$ cat src/rtl/rtc_timekeeper.sv
// Real-time-clock core: prescaled 1 Hz tick, BCD HH:MM:SS (24 h internal),
// debounced set buttons with auto-repeat, and six active-low 7-segment digits.
module rtc_timekeeper #(
  parameter int CLK_FREQ_HZ     = 50_000_000,
  parameter int DEBOUNCE_CYCLES = 500_000,
  parameter int REPEAT_CYCLES   = 12_500_000
) (
  input  logic            clock50MHz,
  input  logic            resetn,
  input  logic [2:0]      push_button,
  input  logic            man_switch,
  input  logic            mode_12h,
  output logic            tick_1hz,
  output logic [7:0]      hh_bcd,
  output logic [7:0]      mm_bcd,
  output logic [7:0]      ss_bcd,
  output logic            pm,
  output logic            colon_blink,
  output logic [5:0][6:0] seven_seg
);

  localparam int PS_W = (CLK_FREQ_HZ > 1) ? $clog2(CLK_FREQ_HZ) : 1;
  localparam int DB_W = $clog2(DEBOUNCE_CYCLES + 1);
  localparam int RP_W = $clog2(REPEAT_CYCLES + 1);

  localparam logic [PS_W-1:0] PS_LAST = PS_W'(CLK_FREQ_HZ - 1);
  localparam logic [PS_W-1:0] PS_PRE  = PS_W'(CLK_FREQ_HZ - 2);
  localparam logic [PS_W-1:0] PS_HALF = PS_W'(CLK_FREQ_HZ / 2);
  localparam logic [DB_W-1:0] DB_LAST = DB_W'(DEBOUNCE_CYCLES - 1);
  localparam logic [RP_W-1:0] RP_LAST = RP_W'(REPEAT_CYCLES - 1);

  logic [1:0]            sw_sync;
  logic                  set_mode;
  logic                  mode12_q;
  logic [PS_W-1:0]       ps_cnt;

  logic [2:0]            btn_s1;
  logic [2:0]            btn_s2;
  logic [2:0]            db_lvl;
  logic [2:0]            db_lvl_q;
  logic [2:0][DB_W-1:0]  db_cnt;
  logic [2:0][RP_W-1:0]  rp_cnt;
  logic [2:0]            btn_evt;

  logic [7:0]            ss_nxt;
  logic [7:0]            mm_nxt;
  logic [7:0]            hh_nxt;

  logic [4:0]            h_bin;
  logic [4:0]            h12;
  logic [3:0]            dig_h1;
  logic [3:0]            dig_h0;
  logic                  blank_h1;

  function automatic logic [7:0] bcd_inc(input logic [7:0] v, input logic [7:0] last);
    if (v == last)
      return 8'h00;
    else if (v[3:0] == 4'd9)
      return {v[7:4] + 4'd1, 4'd0};
    else
      return {v[7:4], v[3:0] + 4'd1};
  endfunction

  function automatic logic [6:0] seg7(input logic [3:0] d);
    case (d)
      4'd0:    return 7'h40;
      4'd1:    return 7'h79;
      4'd2:    return 7'h24;
      4'd3:    return 7'h30;
      4'd4:    return 7'h19;
      4'd5:    return 7'h12;
      4'd6:    return 7'h02;
      4'd7:    return 7'h78;
      4'd8:    return 7'h00;
      4'd9:    return 7'h10;
      default: return 7'h7F;
    endcase
  endfunction

  assign set_mode = sw_sync[1];

  always_ff @(posedge clock50MHz or negedge resetn) begin
    if (!resetn) begin
      sw_sync  <= 2'b00;
      mode12_q <= 1'b0;
    end else begin
      sw_sync  <= {sw_sync[0], man_switch};
      mode12_q <= mode_12h;
    end
  end

  // Tick is raised one cycle ahead of the terminal count so it is high exactly
  // while ps_cnt == CLK_FREQ_HZ-1; it is suppressed once the switch has synced high.
  always_ff @(posedge clock50MHz or negedge resetn) begin
    if (!resetn) begin
      ps_cnt   <= '0;
      tick_1hz <= 1'b0;
    end else begin
      if (set_mode || ps_cnt == PS_LAST)
        ps_cnt <= '0;
      else
        ps_cnt <= ps_cnt + 1'b1;
      tick_1hz <= !sw_sync[0] && !set_mode && (ps_cnt == PS_PRE);
    end
  end

  assign colon_blink = set_mode | (ps_cnt < PS_HALF);

  always_ff @(posedge clock50MHz or negedge resetn) begin
    if (!resetn) begin
      btn_s1   <= 3'b111;
      btn_s2   <= 3'b111;
      db_lvl   <= 3'b111;
      db_lvl_q <= 3'b111;
      db_cnt   <= '0;
      rp_cnt   <= '0;
      btn_evt  <= 3'b000;
    end else begin
      btn_s1   <= push_button;
      btn_s2   <= btn_s1;
      db_lvl_q <= db_lvl;
      for (int i = 0; i < 3; i++) begin
        if (btn_s2[i] == db_lvl[i]) begin
          db_cnt[i] <= '0;
        end else if (db_cnt[i] == DB_LAST) begin
          db_cnt[i] <= '0;
          db_lvl[i] <= btn_s2[i];
        end else begin
          db_cnt[i] <= db_cnt[i] + 1'b1;
        end

        // Repeat timer is a down-counter reloaded on the press and on every repeat.
        btn_evt[i] <= 1'b0;
        if (db_lvl[i]) begin
          rp_cnt[i] <= '0;
        end else if (db_lvl_q[i] || rp_cnt[i] == '0) begin
          rp_cnt[i]  <= RP_LAST;
          btn_evt[i] <= 1'b1;
        end else begin
          rp_cnt[i] <= rp_cnt[i] - 1'b1;
        end
      end
    end
  end

  always_comb begin
    ss_nxt = ss_bcd;
    mm_nxt = mm_bcd;
    hh_nxt = hh_bcd;
    if (tick_1hz) begin
      ss_nxt = bcd_inc(ss_bcd, 8'h59);
      if (ss_bcd == 8'h59) begin
        mm_nxt = bcd_inc(mm_bcd, 8'h59);
        if (mm_bcd == 8'h59)
          hh_nxt = bcd_inc(hh_bcd, 8'h23);
      end
    end else if (set_mode) begin
      if (btn_evt[0]) ss_nxt = 8'h00;
      if (btn_evt[1]) mm_nxt = bcd_inc(mm_bcd, 8'h59);
      if (btn_evt[2]) hh_nxt = bcd_inc(hh_bcd, 8'h23);
    end
  end

  always_ff @(posedge clock50MHz or negedge resetn) begin
    if (!resetn) begin
      ss_bcd <= 8'h00;
      mm_bcd <= 8'h00;
      hh_bcd <= 8'h00;
    end else begin
      ss_bcd <= ss_nxt;
      mm_bcd <= mm_nxt;
      hh_bcd <= hh_nxt;
    end
  end

  assign pm = (hh_bcd >= 8'h12);

  always_comb begin
    h_bin = 5'(hh_bcd[7:4]) * 5'd10 + 5'(hh_bcd[3:0]);
    h12   = h_bin;
    if (h_bin == 5'd0)
      h12 = 5'd12;
    else if (h_bin > 5'd12)
      h12 = h_bin - 5'd12;
    dig_h1   = hh_bcd[7:4];
    dig_h0   = hh_bcd[3:0];
    blank_h1 = 1'b0;
    if (mode12_q) begin
      blank_h1 = (h12 < 5'd10);
      dig_h1   = blank_h1 ? 4'd0 : 4'd1;
      dig_h0   = blank_h1 ? h12[3:0] : 4'(h12 - 5'd10);
    end
  end

  always_ff @(posedge clock50MHz or negedge resetn) begin
    if (!resetn) begin
      seven_seg <= '1;
    end else begin
      seven_seg[5] <= blank_h1 ? 7'h7F : seg7(dig_h1);
      seven_seg[4] <= seg7(dig_h0);
      seven_seg[3] <= seg7(mm_bcd[7:4]);
      seven_seg[2] <= seg7(mm_bcd[3:0]);
      seven_seg[1] <= seg7(ss_bcd[7:4]);
      seven_seg[0] <= seg7(ss_bcd[3:0]);
    end
  end

endmodule

$ cat config.mk
export PLATFORM = ihp-sg13g2
export DESIGN_NAME = rtc_timekeeper
export DESIGN_NICKNAME = d
export VERILOG_FILES = /design/src/rtl/rtc_timekeeper.sv
export SDC_FILE = /design/constraint.sdc
export NUM_CORES = 1
export LEC_CHECK = 0
export ABC_AREA = 1
export CORE_MARGIN = 20
export CORE_UTILIZATION = 55
export DETAILED_ROUTE_END_ITERATION = 16
export DONT_BUFFER_PORTS = 1
export PLACE_DENSITY = 0.74
export SYNTH_ARGS = -nofsm -noshare
export SYNTH_HDL_FRONTEND = slang
export SYNTH_SLANG_ARGS = --single-unit
$ cat constraint.sdc
create_clock -name clock50MHz -period 3.8 [get_ports clock50MHz]
set_input_delay 0.19 -clock clock50MHz [delete_from_list [all_inputs] [get_ports clock50MHz]]
set_output_delay 0.19 -clock clock50MHz [all_outputs]
set_load 0.1 [all_outputs]
Word level (Yosys, flattened, before mapping)
Memory sizes are Yosys's and may differ from the RTL's. A register that Yosys moved wholly into a read port is not among the register bits.
Index checks and enable logic that the tools add are counted.
{ "word_totals": {"n_memories": 6, "romBits": 672, "input_bits": 7, "out_inout_bits": 69, "ff_bits": 205} }
{ "mem_list": {"columns": ["memory", "words", "width", "read_ports", "rd_ports_with_merged_regs", "write_ports", "line_no", "text"], "rows": [
  ["(name not given)", 16, 7, 1, 0, 0, "65", "case (d)"],
  ["(name not given)", 16, 7, 1, 1, 0, "65", null],
  ["(name not given)", 16, 7, 1, 1, 0, "65", null],
  ["(name not given)", 16, 7, 1, 1, 0, "65", null],
  ["(name not given)", 16, 7, 1, 1, 0, "65", null],
  ["(name not given)", 16, 7, 1, 1, 0, "65", null]
]} }
{ "classes": {"eq_ne": 17, "order_cmp": 4, "mux": 45, "n_bitwise": 4, "add_sub_neg": 16, "n_reduce_logical": 28, "n_mul": 1} }
{ "ops": {"columns": ["op", "n"], "rows": [
  ["two-way mux 24 bit", 6],
  ["two-way mux 8 bit", 18],
  ["two-way mux 19 bit", 6],
  ["zero test 24 bit", 3],
  ["subtractor 24 x 1 -> 24 bit, second input constant", 3],
  ["adder 19 x 1 -> 19 bit, second input constant", 3],
  ["equality test 19 bit, second input constant", 3],
  ["equality test 26 bit, second input constant", 2],
  ["adder 26 x 1 -> 26 bit, second input constant", 1],
  ["< comparator 26 x 25 -> 1 bit, second input constant", 1],
  ["two-way mux 26 bit", 1],
  ["adder 4 x 1 -> 4 bit, second input constant", 6],
  ["equality test 8 x 7 -> 1 bit, second input constant", 2],
  ["equality test 4 bit, second input constant", 3],
  ["two-way mux 4 bit", 3],
  ["two-way mux 5 bit", 2],
  ["equality test 8 x 6 -> 1 bit, second input constant", 1],
  [">= comparator 8 x 5 -> 1 bit, second input constant", 1],
  ["two-way mux 1 bit", 8],
  ["AND reduction 2 bit", 4],
  ["nonzero test 2 bit", 4],
  ["zero test 1 bit", 7],
  ["two-way mux 7 bit", 1],
  ["AND reduction 3 bit", 2],
  ["15 further kinds", 24]
]} }

Logic depth before layout (Yosys ltp)
Gate-level depths: netlist of the first run.
An unclocked memory read counts as a cell.
{ "depth": {"depth_word": 10, "mapped_depth": 22, "ltp_nobuf": 21} }

Worst setup path before layout of the first run
No wires, ideal clock.
{ "synth_path": {"path_kind": "flip-flop to flip-flop", "startpoint": "register hh_bcd[4]", "endpoint": "register seven_seg[29] (netlist bit)", "stages_incl_launch_ff": 18, "synth_period_minus_slack_ns": 2.149, "arrival_time_ns": 2.025, "required_ns": 3.676, "n_path_buf": 1, "setup_slack_ns": 1.651, "setup_time_ns": 0.124, "cell_sequence": "dfrbpq_1 > buf_1 > nand2_1 > o21ai_1 > a21oi_1 > xnor2_1 > nand2_1 > nand2_1 > nand3_1 > nand2_1 > nand2_1 > nand2_1 > nand2_1 > nand2_1 > nand2_1 > inv_1 > nand3_1 > nor2b_1"} }
{ "synth_via": {"elab_chain_cells": 8, "word_cells_on_any_way": 11} }
{ "synth_lines": {"columns": ["item", "line_no", "text"], "rows": [
  ["start: declaration", "14", "output logic [7:0] hh_bcd,"],
  ["start signal: assignment", "172", "hh_bcd <= hh_nxt;"],
  ["multiplier 4 x 3 -> 4 bit (*)", "179", "h_bin = 5'(hh_bcd[7:4]) * 5'd10 + 5'(hh_bcd[3:0]);"],
  ["adder 5 x 4 -> 5 bit (*)", "179", null],
  ["subtractor 5 x 4 -> 5 bit or greater-than comparator 5 x 4 -> 1 bit (tied branches)", "184, 183", null],
  ["two-way mux 5 bit", "183", "else if (h_bin > 5'd12)"],
  ["two-way mux 5 bit (*)", "181", "if (h_bin == 5'd0)"],
  ["subtractor 4 bit or < comparator 5 x 4 -> 1 bit (tied branches)", "191, 189", null],
  ["two-way mux 4 bit (*)", "191", "dig_h0 = blank_h1 ? h12[3:0] : 4'(h12 - 5'd10);"],
  ["two-way mux 4 bit (*)", "188", "if (mode12_q) begin"],
  ["end: declaration", "19", "output logic [5:0][6:0] seven_seg"]
]} }
Mark *: on every way between the ends. The rest lies on a longest branch, timed or not.
A chain may end at the register's enable or synchronous reset.

Worst setup path after layout of the first run
{ "layout_path": {"startpoint": "register hh_bcd[6]", "endpoint": "register seven_seg[31] (netlist bit)"} }
The elaborated chain is that of the path after synthesis.

==> summary.txt, run 1 <==
Status
  – Status: finished clean

Yosys
  – Synth area leaders: dfrbpq_1, nor2_1, nand2_1
  – Yosys top cell by area: dfrbpq_1
  – Syn Inst Count: 1328
  – Synth unique cells: 32
  – Syn nets: 1335
  – Synth top area share: 0.568
  – Synth Area per Inst: 15.6 sq um
  – Most instantiated cells after synthesis: dfrbpq_1, inv_1, nor2_1, nand2_1, nor3_1
  – Top-count cell post-synth: dfrbpq_1
  – Most used flip-flop cell after synthesis: dfrbpq_1
  – Register bit total from synthesis: 240
  – Sequential-to-total area share from yosys stat: 0.568
  – Synthesis Warnings: 1
  – Post-Syn Area: 0.0207 sq mm

Clocking
  – PostCTS Resize Cnt: 0
  – H-tree depth: 3
  – CTS tree: done
  – Clk root buf: buf_8
  – Clock latency on the worst-skew pair: 0.29 ns
  – CTS Buffer Depth: 3
  – Postcts setup bufs: 0
  – Clk slew on worst S/H paths: 0.02 ns
  – CTS buffer count: 39
  – Clk sink count: 240

GRT
  – GRT Total Usage: 0.0686
  – Vias in the first global route: 8161
  – First-pass GRT wire length: 47.6 mm
  – Largest net degree at the start of global routing: 241
  – Overflow after GRT: 0
  – Initial antenna violation count: 0

Die
  – Row cnt: 50
  – Die height: 234 microns
  – Tapcell Cnt: 0
  – CORE AREA: 0.0366 sq mm
  – Die area: 0.0547 sq mm
  – Chip width: 234 microns
  – Initial Util: 0.566
  – I/O Pins: 76

Setup path
  – Startpoint types: flip-flop
  – Crit end category: flip-flop
  – Worst endpoint required time: 3.96 ns
  – Worst Path Max Fanout: 6
  – Worst Setup SP: hh_bcd[6]
  – Crit Path Class: reg -> reg
  – Worst R2R Start: hh_bcd[6]
  – CP arrival: 2.53 ns

Timing
  – Minimum clock period: 2.38 ns
  – Worst Skew: 0.00549 ns
  – Final Cycle Share: 0.626
  – Setup-failing EPs final: 0
  – RSZ-0062 raised after global routing: false
  – Max Slew Vio Count: 0
  – Fin. Hold Viols: 0
  – Final hold slack: 0.0593 ns
  – Relative slew margins: 0.766
  – Max Freq: 421 MHz
  – Worst Tran Pin Value: 0.587 ns
  – Number of max-fanout violations in the final report: 0
  – Setup Total Neg Slack: 0 ns

Route
  – Post-detailed-route count of antenna-violating nets: 0
  – Routed length per placed instance: 20.5 microns
  – DRC Markers: 0
  – Metal4 WL: 405 microns
  – Final wirelength: 28.0 mm
  – Routed Metal2 length: 15.4 mm
  – DRT iter0 DRCs: 470
  – Vias per cell: 5.90
  – DRT Pass-1 Iters: 4
  – Total number of vias: 8059
  – DR WL Metal3: 12.1 mm

Finish
  – Multi-input logic area: 0.00742 sq mm
  – Final Net Count: 1372
  – Layout Utilization: 0.611
  – Register area: 0.0118 sq mm
  – Ant. Diodes: 0
  – Layout cell share with drive strength beyond 1: 0.0769
  – Fillers: 1849
  – Layout area overhead: 7.92%

Placement
  – Final GP Congestion: 0.506
  – PortBufs: 0
  – Post-DP HPWL: 19.3 mm

Pwr
  – Maximum VDD drop: 4100 uV
  – Power per cell area: 249 mW/mm^2
  – Leakage: 1020 nW

Run
  – Max Cap Violations: 0

Hold path
  – Hold Path Class: in -> async
[repair_timing]
action	in CTS	in global routing
hold buffers	5	0
endpoints found under the hold margin	5	0
endpoints found under the setup margin	0	0
[worst paths after layout]
kind | endpoint | cells past startpoint | slack [ns]
worst max-delay path | seven_seg[31] | 19 | 1.42
worst min-delay path | db_cnt[10] | 0 | 0.06
worst max register to register | seven_seg[31] | 19 | 1.42
worst min register to register | btn_s2[1] | 0 | 0.19
max in group asynchronous | seven_seg[40] | 0 | 3.53
min in group clock50MHz | btn_s2[1] | 0 | 0.19
[area by class of cell]
class / instances / area share
clock buffers: 41 / 0.0745
inverters: 225 / 0.0549
multi-input cells: 830 / 0.333
flip-flops and latches: 240 / 0.527
repair buffers: 29 / 0.0115
[metrics by stage]
step | cells | setup slack (ns) | area [sq um] | total power (W)
2_1_floorplan | 1328 | 1.65 | 20700 | 0.00348
3_3_place_gp | 1319 | 1.58 | 20600 | 0.00349
3_5_place_dp | 1319 | 1.47 | 20600 | 0.00349
4_1_cts | 1365 | 1.47 | 22300 | 0.00560
5_1_grt | 1365 | 1.17 | 22300 | 0.00569
6_report | 1365 | 1.42 | 22300 | 0.00556
[registers in the layout, summed over array words and instances (netlist names)]
| signal | flops |
|---|---|
| rp_cnt | 72 |
| ss_bcd | 8 |
| btn_evt | 3 |
| seven_seg | 42 |
| ps_cnt | 26 |
| mm_bcd | 8 |
| sw_sync | 2 |
| db_lvl_q | 3 |
| btn_s2 | 3 |
| db_lvl | 3 |
| mode12_q | 1 |
| tick_1hz | 1 |
| db_cnt | 57 |
| hh_bcd | 8 |
| btn_s1 | 3 |
[metal layers]
layer	part of all wire	track usage
Metal4	0.014	0.000160
Metal2	0.55	0.173
Metal3	0.43	0.108
Metal5	0	0
[worst max-delay path, cell delays in order (launching register included)]
cell      delay (ns)
dfrbpq_1        0.49
inv_1           0.24
nand2_1         0.10
nand3_1         0.13
inv_1           0.06
a21oi_1         0.04
xnor2_1         0.16
nand2_1         0.11
nand2_1         0.06
nand3_1         0.13
nand2_1         0.08
nand2_1         0.07
nand2_1         0.07
nand2_1         0.06
nand2_1         0.04
nand2_1         0.13
nand2_1         0.06
nand2_1         0.08
nor2b_1         0.07
a21oi_1         0.06
[logic make-up after synthesis]
logic type,share of synthesized area
flops,0.568
simple gates,0.265
mux,0.00263
buf+inv,0.0728
compound gates,0.0581
xor+xnor,0.0330
[where the power goes]
part	switching (W)	internal, W
logic	0.0000514	0.0000136
registers	0.00000606	0.00340
clock network	0.000700	0.00139
total	0.000757	0.00480
[cells in the final DEF (no fill, tap or decap)]
| cell | count |
|---|---|
| nor3_1 | 98 |
| mux2_1 | 3 |
| nor2b_2 | 11 |
| nand3b_1 | 4 |
| dlygate4sd3_1 | 5 |
| buf_16 | 32 |
| nand2_1 | 171 |
| and2_1 | 11 |
| nand2_2 | 20 |
| nand4_1 | 13 |
| or4_1 | 1 |
| a22oi_1 | 2 |
| inv_1 | 225 |
| nand2b_1 | 19 |
| and3_1 | 1 |
| xor2_1 | 16 |
| and4_1 | 2 |
| nor2b_1 | 21 |
| buf_8 | 9 |
| a21o_1 | 6 |
| nand2b_2 | 3 |
| nand3_1 | 44 |
| o21ai_1 | 65 |
| a21oi_1 | 55 |
| nor2_2 | 25 |
| nor4_1 | 7 |
| dfrbpq_1 | 240 |
| a221oi_1 | 1 |
| buf_1 | 24 |
| xnor2_1 | 31 |
| nor2_1 | 195 |
| nor3_2 | 5 |
No activity file was read; power rests on OpenSTA's default activity.
==> run 2: changes to the inputs <==
--- a/config.mk
+++ b/config.mk
@@ -5,7 +5,7 @@
 export SDC_FILE = /design/constraint.sdc
 export NUM_CORES = 1
 export LEC_CHECK = 0
-export ABC_AREA = 1
+export ABC_AREA = 0
 export CORE_MARGIN = 20
 export CORE_UTILIZATION = 55
 export DETAILED_ROUTE_END_ITERATION = 16
==> constraint.sdc (replaced) <==
create_clock -name clock50MHz -period 2.4 [get_ports clock50MHz]
set_input_delay 0.12 -clock clock50MHz [delete_from_list [all_inputs] [get_ports clock50MHz]]
set_output_delay 0.12 -clock clock50MHz [all_outputs]
set_load 0.1 [all_outputs]
==> run 2 against run 1 <==
Net effect: the run now ends with hold timing unresolved; synthesized area is 5.2% higher; design area is 4.5% higher; setup slack worse by 1.2 ns; non-clock buffer count is 49 higher; flip-flop and latch count stayed put; fmax is 12% higher; critical path depth is 9 lower; clock skew is 0.0016 ns higher; largest cell class unchanged.
==> summary.txt, run 2 <==
Route
  – DRT Pass-1 Iters: 5 (+1)
  – DRC Markers: 0 (unchanged)
  – Post-detailed-route count of antenna-violating nets: 0 (unchanged)
  – Metal4 WL: 445 microns (+9.9%)
  – DRT iter0 DRCs: 526 (+12%)
  – Routed length per placed instance: 22.8 microns (+11%)
  – Routed Metal2 length: 16.7 mm (+8.5%)
  – DR WL Metal3: 12.7 mm (+4.6%)
  – Vias per cell: 6.33 (+7.2%)
  – Max layer used: Metal5
  – Final wirelength: 29.9 mm (+6.9%)
  – Total number of vias: 8312 (+3.1%)

Timing
  – RSZ-0062 raised after global routing: false
  – Worst Tran Pin Value: 0.573 ns (-0.0140 ns)
  – Number of max-fanout violations in the final report: 0 (unchanged)
  – Final hold slack: -0.0297 ns (-0.0890 ns)
  – Setup Total Neg Slack: 0 ns (unchanged)
  – Fin. Hold Viols: 15 (+15)
  – Minimum clock period: 2.13 ns (-0.247 ns)
  – Final Cycle Share: 0.887 (+0.262)
  – Final WS setup: 0.270 ns (-1.15 ns)
  – Setup-failing EPs final: 0 (unchanged)
  – Max Freq: 470 MHz (+12%)
  – Worst Skew: 0.00709 ns (+0.00160 ns)
  – Max Slew Vio Count: 0 (unchanged)
  – Relative slew margins: 0.772 (+0.00559)

Yosys
  – Syn Inst Count: 1279 (-3.7%)
  – Register bit total from synthesis: 240 (unchanged)
  – Synth Area per Inst: 17.0 sq um (+9.2%)
  – Synth area leaders: dfrbpq_1, nor2_1, xnor2_1
  – Synth unique cells: 34 (+6.3%)
  – Synthesis Warnings: 1 (unchanged)
  – Yosys top cell by area: dfrbpq_1
  – Most used flip-flop cell after synthesis: dfrbpq_1
  – Most instantiated cells after synthesis: dfrbpq_1, nor2_1, inv_1, o21ai_1, nand2_1
  – Post-Syn Area: 0.0218 sq mm (+5.2%)
  – Top-count cell post-synth: dfrbpq_1
  – Syn nets: 1286 (-3.7%)
  – Synth top area share: 0.540 (-0.0281)
  – Sequential-to-total area share from yosys stat: 0.540 (-0.0281)

Die
  – Tapcell Cnt: 0 (unchanged)
  – Initial Util: 0.568 (+0.00225)
  – I/O Pins: 76 (unchanged)
  – Chip width: 239 microns (+2.1%)
  – CORE AREA: 0.0383 sq mm (+4.8%)
  – Die height: 239 microns (+2.1%)
  – Row cnt: 51 (+2.0%)
  – Die area: 0.0571 sq mm (+4.3%)

Setup path
  – CP arrival: 2.29 ns (-0.24 ns)
  – Startpoint types: flip-flop
  – Critical R2R Capture: rp_cnt[36]
  – Crit end category: flip-flop
  – Crit Path Class: reg -> reg
  – Worst endpoint required time: 2.56 ns (-1.40 ns)
  – Worst Path Max Fanout: 8 (+2)
  – Worst R2R Start: rp_cnt[24]
  – R2r worst-path depth: 10 (-9)
  – Worst R2R Setup Slack: 0.27 ns (-1.15 ns)

GRT
  – Overflow after GRT: 0 (unchanged)
  – First-pass GRT wire length: 50.0 mm (+5.2%)
  – Initial antenna violation count: 0 (unchanged)
  – GRT Total Usage: 0.0684 (-0.000212)
  – Vias in the first global route: 8352 (+2.3%)
  – Largest net degree at the start of global routing: 241 (unchanged)

Placement
  – Post-DP HPWL: 20.5 mm (+5.9%)
  – Setup WS pre-CTS: 0.274 ns (-1.19 ns)
  – Final GP Congestion: 0.500 (-1.1%)
  – Area after DPL: 0.0216 sq mm (+4.9%)
  – PortBufs: 0 (unchanged)
  – Placed insts: 1267 (-3.9%)

Finish
  – Most frequent cells in the layout: dfrbpq_1, nor2_1, inv_1, o21ai_1, nand2_1
  – Non-filler cells, final: 1313 (-3.8%)
  – Layout area overhead: 7.18%
  – Most common cell after layout, fill and taps aside: dfrbpq_1
  – Final Net Count: 1320 (-3.8%)
  – Top flop regs: rp_cnt: 72 flops, db_cnt: 57 flops, seven_seg: 42 flops
  – Fillers: 1877 (+1.5%)
  – Multi-input logic area: 0.00879 sq mm (+18%)
  – Layout cell share with drive strength beyond 1: 0.0518 (-0.0251)
  – Register area: 0.0118 sq mm (unchanged)
  – Top reg by flops: rp_cnt
  – Max FFs per register: 72 (unchanged)
  – Design area: 0.0233 sq mm (+4.5%)
  – Ant. Diodes: 0 (unchanged)

Hold path
  – Hold Path Class: in -> async

Clocking
  – Clk sink count: 240 (unchanged)
  – H-tree depth: 3 (unchanged)
  – Postcts setup bufs: 0 (unchanged)
  – Clk slew on worst S/H paths: 0.02 ns (about the same)
  – PostCTS Resize Cnt: 0 (unchanged)
  – CTS buffer count: 39 (unchanged)
  – Clk root buf: buf_8
  – CTS Buffer Depth: 3 (unchanged)
  – Clock latency on the worst-skew pair: 0.29 ns (about the same)
  – CTS tree: done

Run
  – Max Cap Violations: 0 (unchanged)

Status
  – Failing checks: hold timing
  – Status: finished with violations

Pwr
  – Leakage: 1080 nW (+6.0%)
  – Maximum VDD drop: 3920 uV (-4.5%)
  – Power per cell area: 377 mW/mm^2 (+51%)
  – Total power draw: 0.00880 W (+58%)
[run 2: cell families (layout without fill, tap and decap cells)]
family / Yosys count / count (layout) / share of synthesized area
xor gates and xnor gates: 141 / 141 / 0.0940
DFF: 240 / 240 / 0.540
AOI/OAI and AO/OA: 210 / 210 / 0.0969
buffers and inverters: 177 / 211 / 0.0559
muxes: 5 / 5 / 0.00417
and+or+nand+nor: 506 / 506 / 0.209
[run 2: power breakdown]
group | internal [W] | switching (W)
clock | 0.00221 | 0.00111
sequential | 0.00537 | 0.0000151
combinational | 0.0000241 | 0.0000621
total | 0.00760 | 0.00119
[run 2: area by class of cell]
| cell class | instances | share of cell area |
|---|---|---|
| inverter | 92 | 0.0215 |
| clock buffer | 41 | 0.0713 |
| sequential | 240 | 0.504 |
| timing repair buffer | 78 | 0.0263 |
| multi-input combinational | 862 | 0.377 |
[run 2: how the worst max path moves through the flow]
stage          depth (start not counted)  slack, ns             to       start
3_3_place_gp                          10       0.36     rp_cnt[34]  rp_cnt[24]
5_1_grt                               10       0.08  seven_seg[33]   hh_bcd[5]
2_1_floorplan                         11       0.22  seven_seg[31]   hh_bcd[5]
3_5_place_dp                          10       0.27     rp_cnt[39]  rp_cnt[24]
6_report                              10       0.27     rp_cnt[36]  rp_cnt[24]
4_1_cts                               10       0.25     rp_cnt[36]  rp_cnt[24]
[run 2: per-stage QoR]
| step | util | hold WS (ns) |
|---|---|---|
| final | 0.609 | -0.0297 |
| after global routing | 0.609 | 0.0710 |
| after CTS | 0.609 | 0.0894 |
| after detailed placement | 0.563 | 0.153 |
| after global placement | 0.563 | 0.153 |
| after floorplan | - | 0.152 |
[run 2: worst max-delay path: stages (launching register included)]
cell and delay (ns):
dfrbpq_1 0.21, or4_1 0.28, nor4_2 0.22, nand4_1 0.28, nor3_2 0.12, nand3_1 0.17
or4_1 0.26, nor3_2 0.11, nor2b_2 0.13, buf_1 0.15, a21oi_2 0.07
[run 2: per-layer routing]
layer,GRT usage,up-vias
Metal5,0,-
Metal4,0.00113,2
Metal3,0.103,88
Metal2,0.177,3726
Metal1,-,4496
[run 2: what timing repair did]
action,4_1_cts,5_1_grt
setup endpoints to repair,0,0
hold buffers,5,0
hold endpoints to repair,5,0
==> run 3: changes to the inputs <==
==> constraint.sdc (replaced) <==
create_clock -name clock50MHz -period 2.2 [get_ports clock50MHz]
set_input_delay 0.11 -clock clock50MHz [delete_from_list [all_inputs] [get_ports clock50MHz]]
set_output_delay 0.11 -clock clock50MHz [all_outputs]
set_load 0.1 [all_outputs]
==> run 3 against run 2 <==
Net effect: the flow still finishes with violations (hold timing); total power grew 9.1%; core utilization grew 0.28 points; hold slack lost 0.012 ns; clock-buffer cell count is the same; design area grew 0.47%; setup slack lost 0.094 ns; sequential share of layout area shrank 0.23 points; flip-flop and latch count is the same; clock power grew 9.3%; non-clock buffer count grew 12; critical path type unchanged; critical endpoint is now rp_cnt[0].
==> summary.txt, run 3 (same netlist as run 2, synthesis figures left out) <==
Route
  – DRC Markers: 0 (unchanged)
  – DRT iter0 DRCs: 413 (-21%)
  – DR WL Metal3: 12.7 mm (-0.30%)
  – Metal4 WL: 474 microns (+6.5%)
  – Routed Metal2 length: 17.0 mm (+1.5%)
  – Final wirelength: 30.1 mm (+0.80%)
  – Routed length per placed instance: 22.7 microns (-0.11%)
  – Post-detailed-route count of antenna-violating nets: 0 (unchanged)
  – Vias per cell: 6.30 (-0.49%)
  – Total number of vias: 8347 (+0.42%)
  – DRT Pass-1 Iters: 5 (unchanged)

Timing
  – Max Slew Vio Count: 0 (unchanged)
  – Max Freq: 494 MHz (+5.3%)
  – Worst Skew: 0.00575 ns (-0.00134 ns)
  – Fin. Hold Viols: 16 (+1)
  – Relative slew margins: 0.772 (about the same)
  – Final Cycle Share: 0.920 (+0.0324)
  – Final hold slack: -0.0421 ns (-0.0124 ns)
  – Worst Tran Pin Value: 0.572 ns (-0.000679 ns)
  – Number of max-fanout violations in the final report: 0 (unchanged)
  – Setup Total Neg Slack: 0 ns (unchanged)
  – RSZ-0062 raised after global routing: false
  – Setup-failing EPs final: 0 (unchanged)
  – Minimum clock period: 2.02 ns (-0.106 ns)

Die
  – Tapcell Cnt: 0 (unchanged)
  – I/O Pins: 76 (unchanged)
  – Die area: 0.0571 sq mm (unchanged)
  – Row cnt: 51 (unchanged)
  – Initial Util: 0.568 (unchanged)
  – Chip width: 239 microns (unchanged)
  – Die height: 239 microns (unchanged)
  – CORE AREA: 0.0383 sq mm (unchanged)

Finish
  – Final Net Count: 1332 (+0.91%)
  – Max FFs per register: 72 (unchanged)
  – Layout cell share with drive strength beyond 1: 0.0566 (+0.00481)
  – Layout area overhead: 7.68%
  – Top flop regs: rp_cnt: 72 flops, db_cnt: 57 flops, seven_seg: 42 flops
  – Most common cell after layout, fill and taps aside: dfrbpq_1
  – Top reg by flops: rp_cnt
  – Most frequent cells in the layout: dfrbpq_1, nor2_1, inv_1, o21ai_1, buf_1
  – Ant. Diodes: 0 (unchanged)
  – Non-filler cells, final: 1325 (+0.91%)

Clocking
  – Clk root buf: buf_8
  – Clock latency on the worst-skew pair: 0.29 ns (about the same)
  – CTS tree: done
  – CTS buffer count: 39 (unchanged)
  – Clk sink count: 240 (unchanged)
  – Clk slew on worst S/H paths: 0.02 ns (about the same)
  – CTS Buffer Depth: 3 (unchanged)
  – H-tree depth: 3 (unchanged)

Pwr
  – Power per cell area: 410 mW/mm^2 (+8.6%)
  – Leakage: 1080 nW (-0.47%)
  – Maximum VDD drop: 5190 uV (+32%)

Run
  – Max Cap Violations: 0 (unchanged)

GRT
  – Largest net degree at the start of global routing: 241 (unchanged)
  – GRT Total Usage: 0.0696 (+0.00117)
  – Overflow after GRT: 0 (unchanged)
  – Vias in the first global route: 8523 (+2.0%)
  – Initial antenna violation count: 0 (unchanged)
  – First-pass GRT wire length: 50.8 mm (+1.5%)

Placement
  – PortBufs: 0 (unchanged)
  – Final GP Congestion: 0.504 (+0.78%)
  – Post-DP HPWL: 20.4 mm (-0.31%)
  – Placed insts: 1274 (+0.55%)

Hold path
  – Hold Path Class: in -> async

Status
  – Failing checks: hold timing
  – Status: finished with violations

Setup path
  – Worst endpoint required time: 2.36 ns (-0.20 ns)
  – Critical R2R Capture: rp_cnt[0]
  – Crit end category: flip-flop
  – Startpoint types: flip-flop
  – Worst R2R Setup Slack: 0.18 ns (-0.09 ns)
  – R2r worst-path depth: 10 (unchanged)
  – CP arrival: 2.18 ns (-0.11 ns)
  – Worst Path Max Fanout: 8 (unchanged)
  – Worst R2R Start: rp_cnt[0]
  – Crit Path Class: reg -> reg
[run 3: metal layers]
layer | share of wire | vias up | global-route usage
Metal4 | 0.016 | 0 | 0.000604
Metal3 | 0.42 | 98 | 0.105
Metal1 | - | 4523 | -
Metal5 | 0 | - | 0
Metal2 | 0.56 | 3726 | 0.181
[run 3: critical path, cell delays in order (launching register included)]
cell      delay (ns)
dfrbpq_1        0.20
or4_1           0.28
nor4_2          0.21
nand4_1         0.20
nor4_2          0.18
nor2b_2         0.16
nor2b_2         0.14
nand3b_1        0.11
and2_1          0.14
buf_1           0.17
a21oi_1         0.10
[run 3: worst max path at each step]
stage / start / to / slack (ns) / cells after the start
after floorplan: hh_bcd[5] / seven_seg[31] / 0.02 / 11
after global placement: rp_cnt[0] / rp_cnt[0] / 0.19 / 10
after detailed placement: rp_cnt[0] / rp_cnt[0] / 0.12 / 10
after CTS: rp_cnt[24] / rp_cnt[38] / 0.10 / 9
after global routing: hh_bcd[1] / seven_seg[28] / 0.01 / 10
final: rp_cnt[0] / rp_cnt[0] / 0.18 / 10
[run 3: layout make-up]
| class | count | area (sq um) |
|---|---|---|
| Timing Repair Buffer | 90 | 708 |
| Inverter | 92 | 501 |
| Sequential cell | 240 | 11800 |
| Clock buffer | 41 | 1660 |
| Fill cell | 1889 | 14900 |
| Multi-Input combinational cell | 862 | 8810 |
[run 3: what timing repair did]
item	CTS	global route
setup buffers	0	5
resized for setup	0	3
setup endpoints to repair	0	24
hold buffers	5	0
hold endpoints to repair	5	0
[run 3: where the power goes]
part | internal (W) | switching, W | total (W)
clock | 0.00241 | 0.00122 | 0.00363
sequential | 0.00586 | 0.0000172 | 0.00588
combinational | 0.0000273 | 0.0000683 | 0.0000958
total | 0.00830 | 0.00130 | 0.00960
[run 3: through the flow]
stage          cell area (sq um)   util  power [W]  hold WS (ns)  worst slack (ns)
2_1_floorplan              21800      -    0.00600         0.142            0.0162
4_1_cts                    23400  0.610    0.00965        0.0568             0.104
5_1_grt                    23400  0.612    0.00981        0.0157            0.0106
3_3_place_gp               21600  0.565    0.00601         0.143             0.188
3_5_place_dp               21600  0.565    0.00601         0.143             0.124
6_report                   23400  0.612    0.00960       -0.0421             0.177
